## config.mk

```make
export PLATFORM = asap7
export DESIGN_NAME = mantenimiento_fsm_param
export DESIGN_NICKNAME = d
export VERILOG_FILES = /design/src/rtl/mantenimiento_fsm_param.sv
export SDC_FILE = /design/constraint.sdc
export NUM_CORES = 1
export LEC_CHECK = 0
export BUFFER_PORTS_ARGS = -buffer_cell BUFx2_ASAP7_75t_R
export CAP_MARGIN = 20
export CORE_MARGIN = 3
export CORE_UTILIZATION = 56
export CORNER = TC
export CTS_BUF_LIST = BUFx16f_ASAP7_75t_R
export DETAILED_ROUTE_END_ITERATION = 8
export GPL_TIMING_DRIVEN = 0
export PLACE_DENSITY_LB_ADDON = 0.1
export SYNTH_ARGS = -nofsm -noshare
export SYNTH_HDL_FRONTEND = slang
export SYNTH_SLANG_ARGS = --single-unit
```

## constraint.sdc

```tcl
# times in ps, capacitances in fF
create_clock -name clk -period 900 [get_ports clk]
set_clock_uncertainty 20 [all_clocks]
set_input_delay 45 -clock clk [delete_from_list [all_inputs] [get_ports clk]]
set_output_delay 45 -clock clk [all_outputs]
set_load 3 [all_outputs]
```

## src/rtl/mantenimiento_fsm_param.sv

```systemverilog
// rtl/mantenimiento_fsm_param.sv - parametrised maintenance sequencer: NUM_FASES timed phases, pause, abort, job counter
// Build option MANT_AUTO_REPETIR_EN adds input repetir, which restarts the job straight from FIN.
module mantenimiento_fsm_param #(
  parameter int NUM_FASES = 4,
  parameter int DUR_W     = 8,
  parameter int CNT_W     = 8,
  parameter int ESTADO_W  = 8
) (
  input  logic                         clk,
  input  logic                         reset_n,
  input  logic                         iniciar,
  input  logic                         detener,
  input  logic                         pausa,
`ifdef MANT_AUTO_REPETIR_EN
  input  logic                         repetir,
`endif
  input  logic [DUR_W-1:0]             duracion,
  output logic [ESTADO_W-1:0]          estado,
  output logic [$clog2(NUM_FASES)-1:0] fase,
  output logic [CNT_W-1:0]             num_mantenimientos,
  output logic                         ocupado,
  output logic                         terminado,
  output logic                         abortado
);

  localparam int FASE_W = $clog2(NUM_FASES);

  typedef enum logic [2:0] {
    S_IDLE   = 3'd0,
    S_FASE   = 3'd1,
    S_PAUSA  = 3'd2,
    S_FIN    = 3'd3,
    S_ABORTO = 3'd4
  } state_t;

  state_t              state_q, state_d;
  logic [DUR_W-1:0]    dur_q, dur_d;
  logic [DUR_W-1:0]    cnt_q, cnt_d;
  logic [FASE_W-1:0]   fase_q, fase_d;
  logic [CNT_W-1:0]    num_q, num_d;
  logic                ocupado_q, ocupado_d;
  logic                terminado_q, terminado_d;
  logic                abortado_q, abortado_d;
  logic                fin_fase;
  logic                ultima_fase;

  assign fin_fase    = (cnt_q == dur_q - DUR_W'(1));
  assign ultima_fase = (fase_q == FASE_W'(NUM_FASES - 1));

  always_ff @(posedge clk or negedge reset_n) begin
    if (!reset_n) begin
      state_q     <= S_IDLE;
      dur_q       <= '0;
      cnt_q       <= '0;
      fase_q      <= '0;
      num_q       <= '0;
      ocupado_q   <= 1'b0;
      terminado_q <= 1'b0;
      abortado_q  <= 1'b0;
    end else begin
      state_q     <= state_d;
      dur_q       <= dur_d;
      cnt_q       <= cnt_d;
      fase_q      <= fase_d;
      num_q       <= num_d;
      ocupado_q   <= ocupado_d;
      terminado_q <= terminado_d;
      abortado_q  <= abortado_d;
    end
  end

  // Abort outranks everything; a finishing job outranks a pause request.
  always_comb begin
    state_d = state_q;
    case (state_q)
      S_IDLE: begin
        if (iniciar && !detener && (duracion != '0)) state_d = S_FASE;
      end
      S_FASE: begin
        if (detener)                      state_d = S_ABORTO;
        else if (fin_fase && ultima_fase) state_d = S_FIN;
        else if (pausa)                   state_d = S_PAUSA;
      end
      S_PAUSA: begin
        if (detener)     state_d = S_ABORTO;
        else if (!pausa) state_d = S_FASE;
      end
      S_FIN: begin
`ifdef MANT_AUTO_REPETIR_EN
        if (repetir && !detener) state_d = S_FASE;
        else                     state_d = S_IDLE;
`else
        state_d = S_IDLE;
`endif
      end
      S_ABORTO: state_d = S_IDLE;
      default:  state_d = S_IDLE;
    endcase
  end

  // The FASE cycle that requests a pause still counts; only PAUSA cycles are frozen.
  always_comb begin
    dur_d  = dur_q;
    cnt_d  = cnt_q;
    fase_d = fase_q;
    num_d  = num_q;
    case (state_q)
      S_IDLE: begin
        if (state_d == S_FASE) begin
          dur_d  = duracion;
          cnt_d  = '0;
          fase_d = '0;
        end
      end
      S_FASE: begin
        if (state_d == S_ABORTO) begin
          cnt_d  = '0;
          fase_d = '0;
        end else if (fin_fase) begin
          cnt_d = '0;
          if (!ultima_fase) fase_d = fase_q + FASE_W'(1);
        end else begin
          cnt_d = cnt_q + DUR_W'(1);
        end
      end
      S_PAUSA: begin
        if (state_d == S_ABORTO) begin
          cnt_d  = '0;
          fase_d = '0;
        end
      end
      default: begin
        cnt_d  = '0;
        fase_d = '0;
      end
    endcase
    if ((state_d == S_FIN) && (num_q != {CNT_W{1'b1}})) num_d = num_q + CNT_W'(1);
    ocupado_d   = (state_d == S_FASE) || (state_d == S_PAUSA);
    terminado_d = (state_d == S_FIN);
    abortado_d  = (state_d == S_ABORTO);
  end

  assign estado             = ESTADO_W'(state_q);
  assign fase               = fase_q;
  assign num_mantenimientos = num_q;
  assign ocupado            = ocupado_q;
  assign terminado          = terminado_q;
  assign abortado           = abortado_q;

endmodule

```

# --- After elaboration in Yosys (flattened, before gate mapping) ---
# Index checks and enable logic that the tools add are counted.
word_totals:
  register_bits: 32
  latchBits: 0
  ram_bits: 0
  mem_bits_ro: 0
  in_bits: 13
  output_inout_bits: 21
  n_memories: 0
classes:
  addsub: 4
  n_mul: 0
  div_mod_pow: 0
  order_cmp: 0
  eq_ne: 13
  shifts: 0
  muxes: 18
  bitwise: 0
  n_reduce_logical: 11
op_table:
  columns: ["op", "count"]
  rows:
  - ["$mux W8", 4]
  - ["$pmux W8 S3", 1]
  - ["$mux W3", 6]
  - ["$add A8 B1 Y8 const B", 2]
  - ["$mux W2", 5]
  - ["$eq A3 B2 Y1 const B", 3]
  - ["$pmux W3 S3", 1]
  - ["$eq A8 B8 Y1", 1]
  - ["$ne A8 B8 Y1 const B", 1]
  - ["$reduce_bool A8 Y1", 1]
  - ["$sub A8 B1 Y8 const B", 1]
  - ["$eq A3 B1 Y1 const B", 2]
  - ["$ne A3 B3 Y1 const B", 2]
  - ["$pmux W2 S3", 1]
  - ["$logic_and A1 B1 Y1", 4]
  - ["$ne A2 B2 Y1 const B", 2]
  - ["$reduce_and A2 Y1", 2]
  - ["$reduce_and A4 Y1", 1]
  - ["$eq A3 B3 Y1 const B", 1]
  - ["$logic_not A3 Y1", 1]
  - ["$add A2 B1 Y2 const B", 1]
  - ["$eq A2 B2 Y1 const B", 1]
  - ["$logic_not A1 Y1", 1]
  - ["$logic_or A1 B1 Y1", 1]

# --- Longest topological paths before layout ---
# Gate-level depths: netlist of the first run.
depth:
  depth_word: 9
  ltp_mapped: 10
  ltp_nobuf: 7

# --- Worst setup path before layout of the first run ---
# OpenSTA, ideal clock, no wires.
synth_path:
  path_kind: "reg-to-reg"
  from: "register dur_q[1]"
  to: "register num_q[6], in the netlist num_mantenimientos[6]"
  t_arrival_ps: 328.7
  required_time_ps: 851.9
  setup_slack_ps: 523.2
  path_stages_with_launch: 10
  path_buffers: 2
  synth_period_minus_slack_ps: 376.8
  cell_sequence: "DFFASRHQNx1 AND4x1 BUFx6f AND5x1 OR3x1 OA211x2 BUFx6f AND3x4 AND4x2 XNOR2x1"
synth_via:
  elab_chain_len: 8
synth_rtl:
  columns: ["item", "line_no", "source"]
  rows:
  - ["start, declared", "37", "logic [DUR_W-1:0] dur_q, dur_d;"]
  - ["start signal, assigned", "62", "dur_q <= dur_d;"]
  - ["$sub A8 B1 Y8", "47", "assign fin_fase = (cnt_q == dur_q - DUR_W'(1));"]
  - ["$eq A8 B8 Y1", "47", null]
  - ["$logic_and A1 B1 Y1", "81", "else if (fin_fase && ultima_fase) state_d = S_FIN;"]
  - ["$mux W3", "81", null]
  - ["$mux W3", "80", "if (detener) state_d = S_ABORTO;"]
  - ["$pmux W3 S3", "75", "case (state_q)"]
  - ["$eq A3 B2 Y1", "137", "if ((state_d == S_FIN) && (num_q != {CNT_W{1'b1}})) num_d = num_q + CNT_W'(1);"]
  - ["$logic_and A1 B1 Y1", "137", null]
  - ["end signal, assigned", "65", "num_q <= num_d;"]
  - ["end, declared", "40", "logic [CNT_W-1:0] num_q, num_d;"]
# Every way passes these cells.
# A chain may end at the register's enable or synchronous reset.

# --- Worst setup path after layout of the first run ---
layout_path:
  from: "register dur_q[1]"
  to: "register num_q[3], in the netlist num_mantenimientos[3]"
# The elaborated chain is that of the path after synthesis.

==> results of run 1 <==
==> layer usage <==
metal | share of wire (%) | up-vias
M4 | 12 | 27
M5 | 4.1 | 0
M6 | 0 | 0
M1 | - | 768
M7 | 0 | -
M3 | 48 | 102
M2 | 35 | 1026
==> registers in the layout, indices dropped and copies added (netlist names) <==
name and cells:
state_q 2, ocupado 1, terminado 1, num_mantenimientos 8, dur_q 8, fase 2, abortado 1, cnt_q 8
==> how the worst min path moves through the flow <==
stage / end / cells after the start
after detailed placement: num_mantenimientos[2] / 1
final: cnt_q[7] / 1
after global routing: abortado / 2
after floorplan: abortado / 0
after CTS: abortado / 2
after global placement: num_mantenimientos[2] / 1
==> power breakdown <==
part	internal [W]	total, W	switching (W)
registers	0.0000353	0.0000407	0.00000539
clock network	0.0000389	0.0000564	0.0000175
logic	0.0000227	0.0000434	0.0000207
total	0.0000969	0.000141	0.0000436
==> cell type report <==
type / count / area [um2]
repair buffers: 28 / 2.04
tie cells: 36 / 1.57
clock inverters: 3 / 0.146
multi-input cells: 124 / 13.3
inverters: 34 / 1.53
clock buffers: 5 / 1.60
well taps: 50 / 1.46
plain buffers: 14 / 1.21
fillers: 267 / 12.7
flip-flops and latches: 31 / 11.8
==> cells by family after synthesis <==
family / count (synthesis)
AND/OR/NAND/NOR: 70
buffers and inverters: 48
XOR/XNOR: 18
flip-flops: 31
AO/OA/AOI/OAI: 36
other: 2
==> placed cells by master (no fill, tap or decap), types with 6 or more instances in the layout <==
cell type / count
BUFx2: 37
DFFASRHQNx1: 31
INVx1: 33
XNOR2x2: 7
AO21x1: 25
OR3x1: 8
AND3x1: 13
TIEHIx1: 31
XOR2x2: 6
NOR2x1: 14
==> per-stage QoR <==
step	util (%)	worst slack, ps
6_report	73.1	511
5_1_grt	73.1	503
4_1_cts	73.1	513
3_5_place_dp	69.4	510
3_3_place_gp	69.4	511
2_1_floorplan	-	523
==> results.yml, run 1 <==
grt:
  use_m4_pct: 2.60
  grt_pass1_wl_um: 841
  grtUsageTotal_pct: 3.86
  top_usage_layer: "M3"
  grt_max_degree: 32
  grt.m3_usage_pct: 7.55
  grt_pass1_vias: 1808
  grt_remaining_overflow: 0
  gr-usage-m2_pct: 7.39
critical_path:
  path_cells: "AND4x1 > BUFx6f > AND5x1 > OR3x1 > OA211x2 > BUFx6f > AND3x4 > AND4x2 > XNOR2x1"
  reg2reg_to: "num_mantenimientos[3]"
  timing.critical_path.slowest_stage_cell: "DFFASRHQNx1"
  cp-startpoint: "dur_q[1]"
  path_delay_family: "simple AND/OR/NAND/NOR gates"
  r2r_start: "dur_q[1]"
  cp.required_ps: 898
  r2r_slack_ps: 511
  worstSetupEndpointType: "flip-flop"
  crit_type: "flip-flop to flip-flop"
  crit_top_cell: "BUFx6f"
  critPathCapture: "num_mantenimientos[3]"
  reg2reg_depth: 9
  worst_ep_arrival_time_ps: 387
  cp_num_cells: 9
  cp_num_buf_inv: 2
  critPathMaxStageDelay_ps: 74
  critPathMaxFanout: 9
  cp-start-kind: "flip-flop"
logic_synthesis:
  synth_comb_area_leader: "simple AND/OR/NAND/NOR gates"
  synth_commonest_cells: "DFFASRHQNx1, INVx1, AO21x1"
  synthCells: 205
  synth_area_leader_cell: "DFFASRHQNx1"
  synth_fa_ha_area_share_pct: 0
  postSynthAreaPerCell_um2: 0.136
  synth_compound_area_share_pct: 12.5
  yosysSeqAreaShare_pct: 42.1
  synth.distinct_cells: 33
  yosysWarnings: 1
  synth_top_area_share_pct: 42.1
  ys_seq_elements: 31
  ys.flop_type: "DFFASRHQNx1"
  synthTopCellsByArea: "DFFASRHQNx1, AO21x1, INVx1, NOR2x1, AND3x1"
  yosys.area_share.simple_pct: 24.7
  synthXorXnorAreaFrac_pct: 10.6
  synth_area_um2: 27.9
  async_flop_share_pct: 100
placement:
  dp.cells: 317
  dpl_cell_area_um2: 32.9
  hpwl_um: 412
  gp_congestion: 0.517
  io_buffers: 28
floorplan:
  die_area_um2: 171
  die_w_um: 13.1
  core_um2: 47.4
  initial_core_util_pct: 58.9
  die_y_um: 13.1
  ios: 34
  num_rows: 25
timing:
  finalHoldViolCount: 0
  fin_crit_ps: 389
  slew_headroom_pct: 57.1
  worst_slew_pin_slew_ps: 137
  setup_viol: 0
  setup_tns_ps: 0
  fmax_mhz: 2570
  rsz0062_at_grt: "false"
  fin_crit_sh_pct: 43.2
  fin_hold_ws_ps: 6.23
  slew_viol_final: 0
final_layout:
  antenna_cells: 0
  syn2layout_area_growth_pct: 24.1
  nNetsFinal: 287
  postLayoutCellArea_um2: 34.7
  fin_cells: 325
  layout-drive-gt1-share_pct: 30.2
status:
  status: "finished, final reports clean"
clocking:
  clkTransAtPathRegs_ps: 10
  clock_path_buffers: 2
  cts.sinks: 31
  cts_tree: "built"
  cts_buffers: 5
  cts_hold_buf: 0
  cts_resized: 0
  cts_setup_buffers: 0
  clk_latency_ps: 40
  cts-root-buf: "BUFx16f"
  cts_max_level: 2
drt:
  drtIter0Drc: 78
  drc: 0
  ant_nets: 0
  finalWirelength_um: 516
  via_count: 1923
  m3WireLength_um: 249
  avgViaCountPerCell: 5.92
  wl_m4_um: 62
  m2_length_um: 182
  routedWlPerCell_um: 1.59
  first_pass_iters: 3
flow_run:
  cap_violations: 0
pwr:
  powerDensity_nw_per_um2: 4060
  vdd.ir_drop.worst_v: 0.00137
  fin_total_pwr_w: 0.000141
  p_leak_nw: 26.9
worst_hold_path:
  hp-class: "primary input to asynchronous set/reset pin"
Power figures use the tool's default switching activity.
==> inputs of run 2 (changes only) <==
==> constraint.sdc (replaced) <==
# times in ps, capacitances in fF
create_clock -name clk -period 360 [get_ports clk]
set_clock_uncertainty 20 [all_clocks]
set_input_delay 18 -clock clk [delete_from_list [all_inputs] [get_ports clk]]
set_output_delay 18 -clock clk [all_outputs]
set_load 3 [all_outputs]
==> run 2 against run 1 <==
Effect of this change:
- die area unchanged
- highest routed layer unchanged
- largest cell class unchanged
- count of clock-buffer cells in the layout unchanged
- combinational power rose to 3.0 times the previous value
- largest power group unchanged
- non-clock buffer count grew 31
==> results.yml, run 2 (synthesized netlist as in run 1, its figures left out) <==
critical_path:
  critPathMaxStageDelay_ps: 73
  reg2reg_depth: 9
  timing.critical_path.slowest_stage_cell: "DFFASRHQNx1"
  path_cells: "XOR2x2 > BUFx3 > AOI211x1 > OR3x1 > OA211x2 > BUFx3 > OR3x1 > NAND2x1 > AO21x1"
  cp-start-kind: "flip-flop"
  critPathMaxFanout: 4
  worstSetupEndpointType: "flip-flop"
  crit_type: "flip-flop to flip-flop"
  worst_ep_arrival_time_ps: 355
  cp.required_ps: 361
final_layout:
  syn2layout_area_growth_pct: 34.3
  mostFrequentLayoutCells: "BUFx2, INVx1, DFFASRHQNx1, TIEHIx1, AO21x1"
  fillers: 226
  antenna_cells: 0
  layout-drive-gt1-share_pct: 38.6
  final_common_cell: "BUFx2"
  fin_cells: 356
  nNetsFinal: 318
timing:
  rsz0062_at_grt: "true"
  slew_headroom_pct: 57.1
  worst_slew_pin_slew_ps: 137
  setup_viol: 0
  finalHoldViolCount: 0
  slew_viol_final: 0
  fin_crit_sh_pct: 98.5
  fin_hold_ws_ps: 2.19
  fmax_mhz: 2820
  fin_crit_ps: 355
drt:
  drc: 0
  drtIter0Drc: 87
  m3WireLength_um: 285
  routedWlPerCell_um: 1.63
  first_pass_iters: 2
  m2_length_um: 200
  finalWirelength_um: 581
  wl_m4_um: 68
  avgViaCountPerCell: 5.80
  ant_nets: 0
  top_layer_used: "M5"
  via_count: 2066
floorplan:
  die_area_um2: 171
  core_um2: 47.4
  num_rows: 25
  die_w_um: 13.1
  initial_core_util_pct: 58.9
  die_y_um: 13.1
  ios: 34
grt:
  grt_remaining_overflow: 0
  grt_pass1_vias: 2005
  grtUsageTotal_pct: 4.34
  grt_pass1_wl_um: 936
  grt_max_degree: 31
clocking:
  clkTransAtPathRegs_ps: 9
  clock_path_buffers: 2
  cts.sinks: 31
  cts_tree: "built"
  cts_max_level: 2
  cts-root-buf: "BUFx16f"
  clk_latency_ps: 40
  cts_buffers: 5
worst_hold_path:
  holdPathStages: 4
  hp-class: "primary input to flip-flop"
status:
  status: "finished, final reports clean"
placement:
  gp_congestion: 0.517
  hpwl_um: 427
  io_buffers: 28
  dp.cells: 317
pwr:
  powerDensity_nw_per_um2: 9820
  vdd.ir_drop.worst_v: 0.00336
  p_leak_nw: 30.0
flow_run:
  cap_violations: 0
==> run 2: final timing paths <==
check                                 startpoint               endpoint  slack (ps)
min in group asynchronous                reset_n               cnt_q[6]           9
setup reg to reg                        cnt_q[7]               cnt_q[2]           5
setup / recovery                        cnt_q[7]               cnt_q[2]           5
hold / removal                       duracion[1]               dur_q[1]           2
hold reg to reg            num_mantenimientos[2]  num_mantenimientos[2]          43
max in group asynchronous                reset_n               cnt_q[7]         238
==> run 2: area by class of cell <==
cell class              count  area, um2  area share, %
multi-input cells         124       13.8           36.7
flip-flops and latches     31       11.8           31.3
repair buffers             60       4.53           12.1
clock buffers               5       1.60           4.28
tie cells                  36       1.57           4.20
inverters                  34       1.53           4.08
well taps                  50       1.46           3.89
plain buffers              13       1.12           2.99
clock inverters             3      0.146          0.389
==> run 2: worst max-delay path: cells and delay by family (launching register included) <==
kind,cells,cell delay (ps)
AO/OA/AOI/OAI,3,78
XOR/XNOR,1,44
buffers and inverters,2,44
flip-flops,1,73
AND/OR/NAND/NOR,3,76
==> run 2: through the flow <==
stage               utilization (%)  setup WS, ps  setup TNS, ps  power, W  area, um2
detailed placement             70.2         -23.2           -268  0.000213       33.3
global placement               70.2         -20.2           -237  0.000211       33.3
global route                   79.1         -5.51          -32.7  0.000380       37.5
finish                         79.1          5.33              0  0.000368       37.5
floorplan                         -         -10.6          -43.9  0.000197       29.8
CTS                            78.7          1.69              0  0.000365       37.3
==> run 2: where the power goes <==
part,leakage [nW],switching [W],internal [W],total (W)
Combinational,22.4,0.0000610,0.0000675,0.000129
Sequential,5.00,0.0000100,0.0000882,0.0000982
Clock,2.66,0.0000442,0.0000973,0.000141
Total,30.0,0.000115,0.000253,0.000368
==> run 2: timing repair <==
action,in CTS,in global routing
pin swaps,3,8
hold buffers,21,0
resized for setup,2,1
setup endpoints to repair,16,7
setup buffers,9,2
hold endpoints to repair,41,0
==> run 2: metal layers <==
metal / vias up / track usage [%]
M2: 1112 / 7.82
M1: 831 / -
M3: 96 / 8.86
M6: 0 / 0
M4: 27 / 2.84
M5: 0 / 1.66
M7: - / 0
==> inputs of run 3 (changes only) <==
--- a/config.mk
+++ b/config.mk
@@ -5,6 +5,7 @@
 export SDC_FILE = /design/constraint.sdc
 export NUM_CORES = 1
 export LEC_CHECK = 0
+export ABC_AREA = 1
 export BUFFER_PORTS_ARGS = -buffer_cell BUFx2_ASAP7_75t_R
 export CAP_MARGIN = 20
 export CORE_MARGIN = 3
@@ -14,6 +15,7 @@
 export DETAILED_ROUTE_END_ITERATION = 8
 export GPL_TIMING_DRIVEN = 0
 export PLACE_DENSITY_LB_ADDON = 0.1
+export SKIP_LAST_GASP = 1
 export SYNTH_ARGS = -nofsm -noshare
 export SYNTH_HDL_FRONTEND = slang
 export SYNTH_SLANG_ARGS = --single-unit
==> run 3 against run 2 <==
Effect of this change:
- the flow now finishes with violations (setup timing)
- combinational power up 40%
- global-route usage increased by 0.12 points
- non-clock buffer count down 3
- total power up 16%
- final cell count rose by 19%
- sequential share of layout area fell by 4.0 points
- first-iteration DRC count is 16% lower
- area after synthesis increased by 18%
- critical path depth rose by 4
- critical endpoint is now num_mantenimientos[1]
==> results.yml, run 3 <==
status:
  status: "finished with violations"
  violations: "setup timing"
logic_synthesis:
  yosysMostFrequentCell: "INVx1"
  synth_area_leader_cell: "DFFASRHQNx1"
  synth.distinct_cells: 26
  synthTopCellsByArea: "DFFASRHQNx1, NOR2x1, INVx1, NAND2x1, OAI21x1"
  synth_area_um2: 33.0
  async_flop_share_pct: 100
  synthCells: 265
  postSynthAreaPerCell_um2: 0.124
  yosysSeqAreaShare_pct: 35.7
  synth_commonest_cells: "INVx1, DFFASRHQNx1, NOR2x1"
  synth_top_area_share_pct: 35.7
  ys_seq_elements: 31
  yosysWarnings: 1
  ys.flop_type: "DFFASRHQNx1"
timing:
  worst_slew_pin_slew_ps: 109
  setup_ws_ps: -39.0
  finalHoldViolCount: 0
  fin_crit_ps: 399
  fmax_mhz: 2510
  setup_viol: 19
  rsz0062_at_grt: "true"
  slew_viol_final: 0
  fin_crit_sh_pct: 111
  slew_headroom_pct: 65.8
critical_path:
  critPathMaxFanout: 7
  cp-start-kind: "flip-flop"
  worst_ep_arrival_time_ps: 401
  timing.critical_path.slowest_stage_cell: "DFFASRHQNx1"
  crit_type: "flip-flop to flip-flop"
  path_cells: "NAND2x2 > BUFx3 > OAI21x1 > NAND2x2 > XOR2x2 > AOI21x1 > NAND3x2 > OAI21x1 > AOI21x1 > NOR2x2 > NAND2x2 > NOR2x1 > XOR2x2"
  cp.required_ps: 362
  r2r_slack_ps: -39
  crit_top_cell: "NAND2x2"
  critPathMaxStageDelay_ps: 67
  worstSetupEndpointType: "flip-flop"
grt:
  grtUsageTotal_pct: 4.46
  grt_remaining_overflow: 0
  grt_pass1_vias: 2305
  grt_pass1_wl_mm: 1.06
  grt_max_degree: 26
pwr:
  netSwitchingPower_w: 0.000164
  switching_share_pct: 38.3
  clock_power_share_pct: 33.5
  p_comb_share_pct: 42.1
  fin_total_pwr_w: 0.000427
  powerDensity_nw_per_um2: 9940
  pwr-share-seq_pct: 24.4
  vdd.ir_drop.worst_v: 0.00323
  internal_power_w: 0.000263
  p_leak_nw: 33.3
final_layout:
  fillers: 295
  fin_cells: 423
  syn2layout_area_growth_pct: 30.4
  utilization_pct: 77.4
  mostFrequentLayoutCells: "INVx1, BUFx2, NOR2x1, DFFASRHQNx1, TIEHIx1"
  antenna_cells: 0
  final_common_cell: "INVx1"
  layout-drive-gt1-share_pct: 31.4
  nNetsFinal: 381
clocking:
  cts_tree: "built"
  cts.sinks: 31
  clk_latency_ps: 40
  cts-root-buf: "BUFx16f"
  cts_max_level: 2
  cts_buffers: 5
  clock_path_buffers: 2
  clkTransAtPathRegs_ps: 9
floorplan:
  num_rows: 27
  initial_core_util_pct: 59.4
  die_y_um: 13.7
  ios: 34
  core_um2: 55.5
  die_w_um: 13.7
  die_area_um2: 187
drt:
  ant_nets: 0
  drc: 0
  drtIter0Drc: 73
  avgViaCountPerCell: 5.56
  via_count: 2351
  first_pass_iters: 6
  routedWlPerCell_um: 1.55
  finalWirelength_um: 657
placement:
  dp.cells: 381
  io_buffers: 28
  hpwl_um: 503
  gp_congestion: 0.538
worst_hold_path:
  hp-class: "primary input to flip-flop"
flow_run:
  cap_violations: 0
run 3: path summary, 6_finish.rpt:
kind	cells after the start	from	end
max in group asynchronous	4	reset_n	num_mantenimientos[4]
worst min register to register	3	num_mantenimientos[2]	num_mantenimientos[2]
worst max-delay path	13	dur_q[0]	num_mantenimientos[1]
worst min-delay path	4	duracion[0]	dur_q[0]
min in group asynchronous	3	reset_n	dur_q[3]
worst max register to register	13	dur_q[0]	num_mantenimientos[1]
run 3: cell families after synthesis:
family / Yosys count / share of synthesized area, %
flip-flops: 31 / 35.7
XOR/XNOR: 15 / 7.35
other: 2 / 0.265
buffers and inverters: 63 / 9.07
AO/OA/AOI/OAI: 54 / 17.0
AND/OR/NAND/NOR: 100 / 30.6
run 3: repair_timing:
action	4_1_cts	5_1_grt
setup buffers	15	6
hold buffers	14	0
setup endpoints to repair	19	19
endpoints found under the hold margin	39	0
pin swaps	22	13
gates resized for setup	5	2
run 3: per-layer routing:
| metal | GRT usage (%) | wire length (um) | vias to the layer above |
|---|---|---|---|
| M1 | - | - | 981 |
| M6 | 0 | 0 | 2 |
| M3 | 9.91 | 347 | 106 |
| M2 | 7.70 | 207 | 1232 |
| M7 | 0 | 0 | - |
| M5 | 1.20 | 26 | 2 |
| M4 | 2.78 | 75 | 28 |
run 3: final cells by class:
type	instances	area (um2)	share of cell area, %
Buffer	8	0.583	1.36
Clock inverter	3	0.160	0.373
Sequential cell	31	11.8	27.3
Inverter	55	2.42	5.63
Multi-Input combinational cell	169	18.4	42.9
Timing Repair Buffer	62	4.87	11.3
Tie cell	36	1.57	3.66
Clock buffer	5	1.60	3.73
Tap cell	54	1.57	3.66
run 3: per-stage QoR:
step / TNS (ps) / hold WS [ps] / area, um2 / worst slack (ps)
2_1_floorplan: -528 / -23.2 / 34.4 / -44.6
3_3_place_gp: -992 / 20.2 / 38.1 / -72.5
3_5_place_dp: -1035 / 20.4 / 38.1 / -74.3
4_1_cts: -524 / 1.09 / 42.4 / -38.4
5_1_grt: -819 / 2.30 / 43.0 / -51.9
6_report: -584 / 1.60 / 43.0 / -39.0
run 3: critical path, delay by kind of cell, from the launching register on:
kind,cells,cell delay (ps)
AND/OR/NAND/NOR,6,124
buffers and inverters,1,28
AO/OA/AOI/OAI,4,69
XOR/XNOR,2,70
flip-flops,1,67
run 3: power by group through the flow:
stage                     Clock, W  Combinational (W)  Sequential (W)
after global placement           0           0.000154        0.000106
final                     0.000143           0.000180        0.000104
after floorplan                  0           0.000134        0.000104
after CTS                 0.000144           0.000176        0.000104
after global routing      0.000147           0.000189        0.000106
after detailed placement         0           0.000156        0.000106
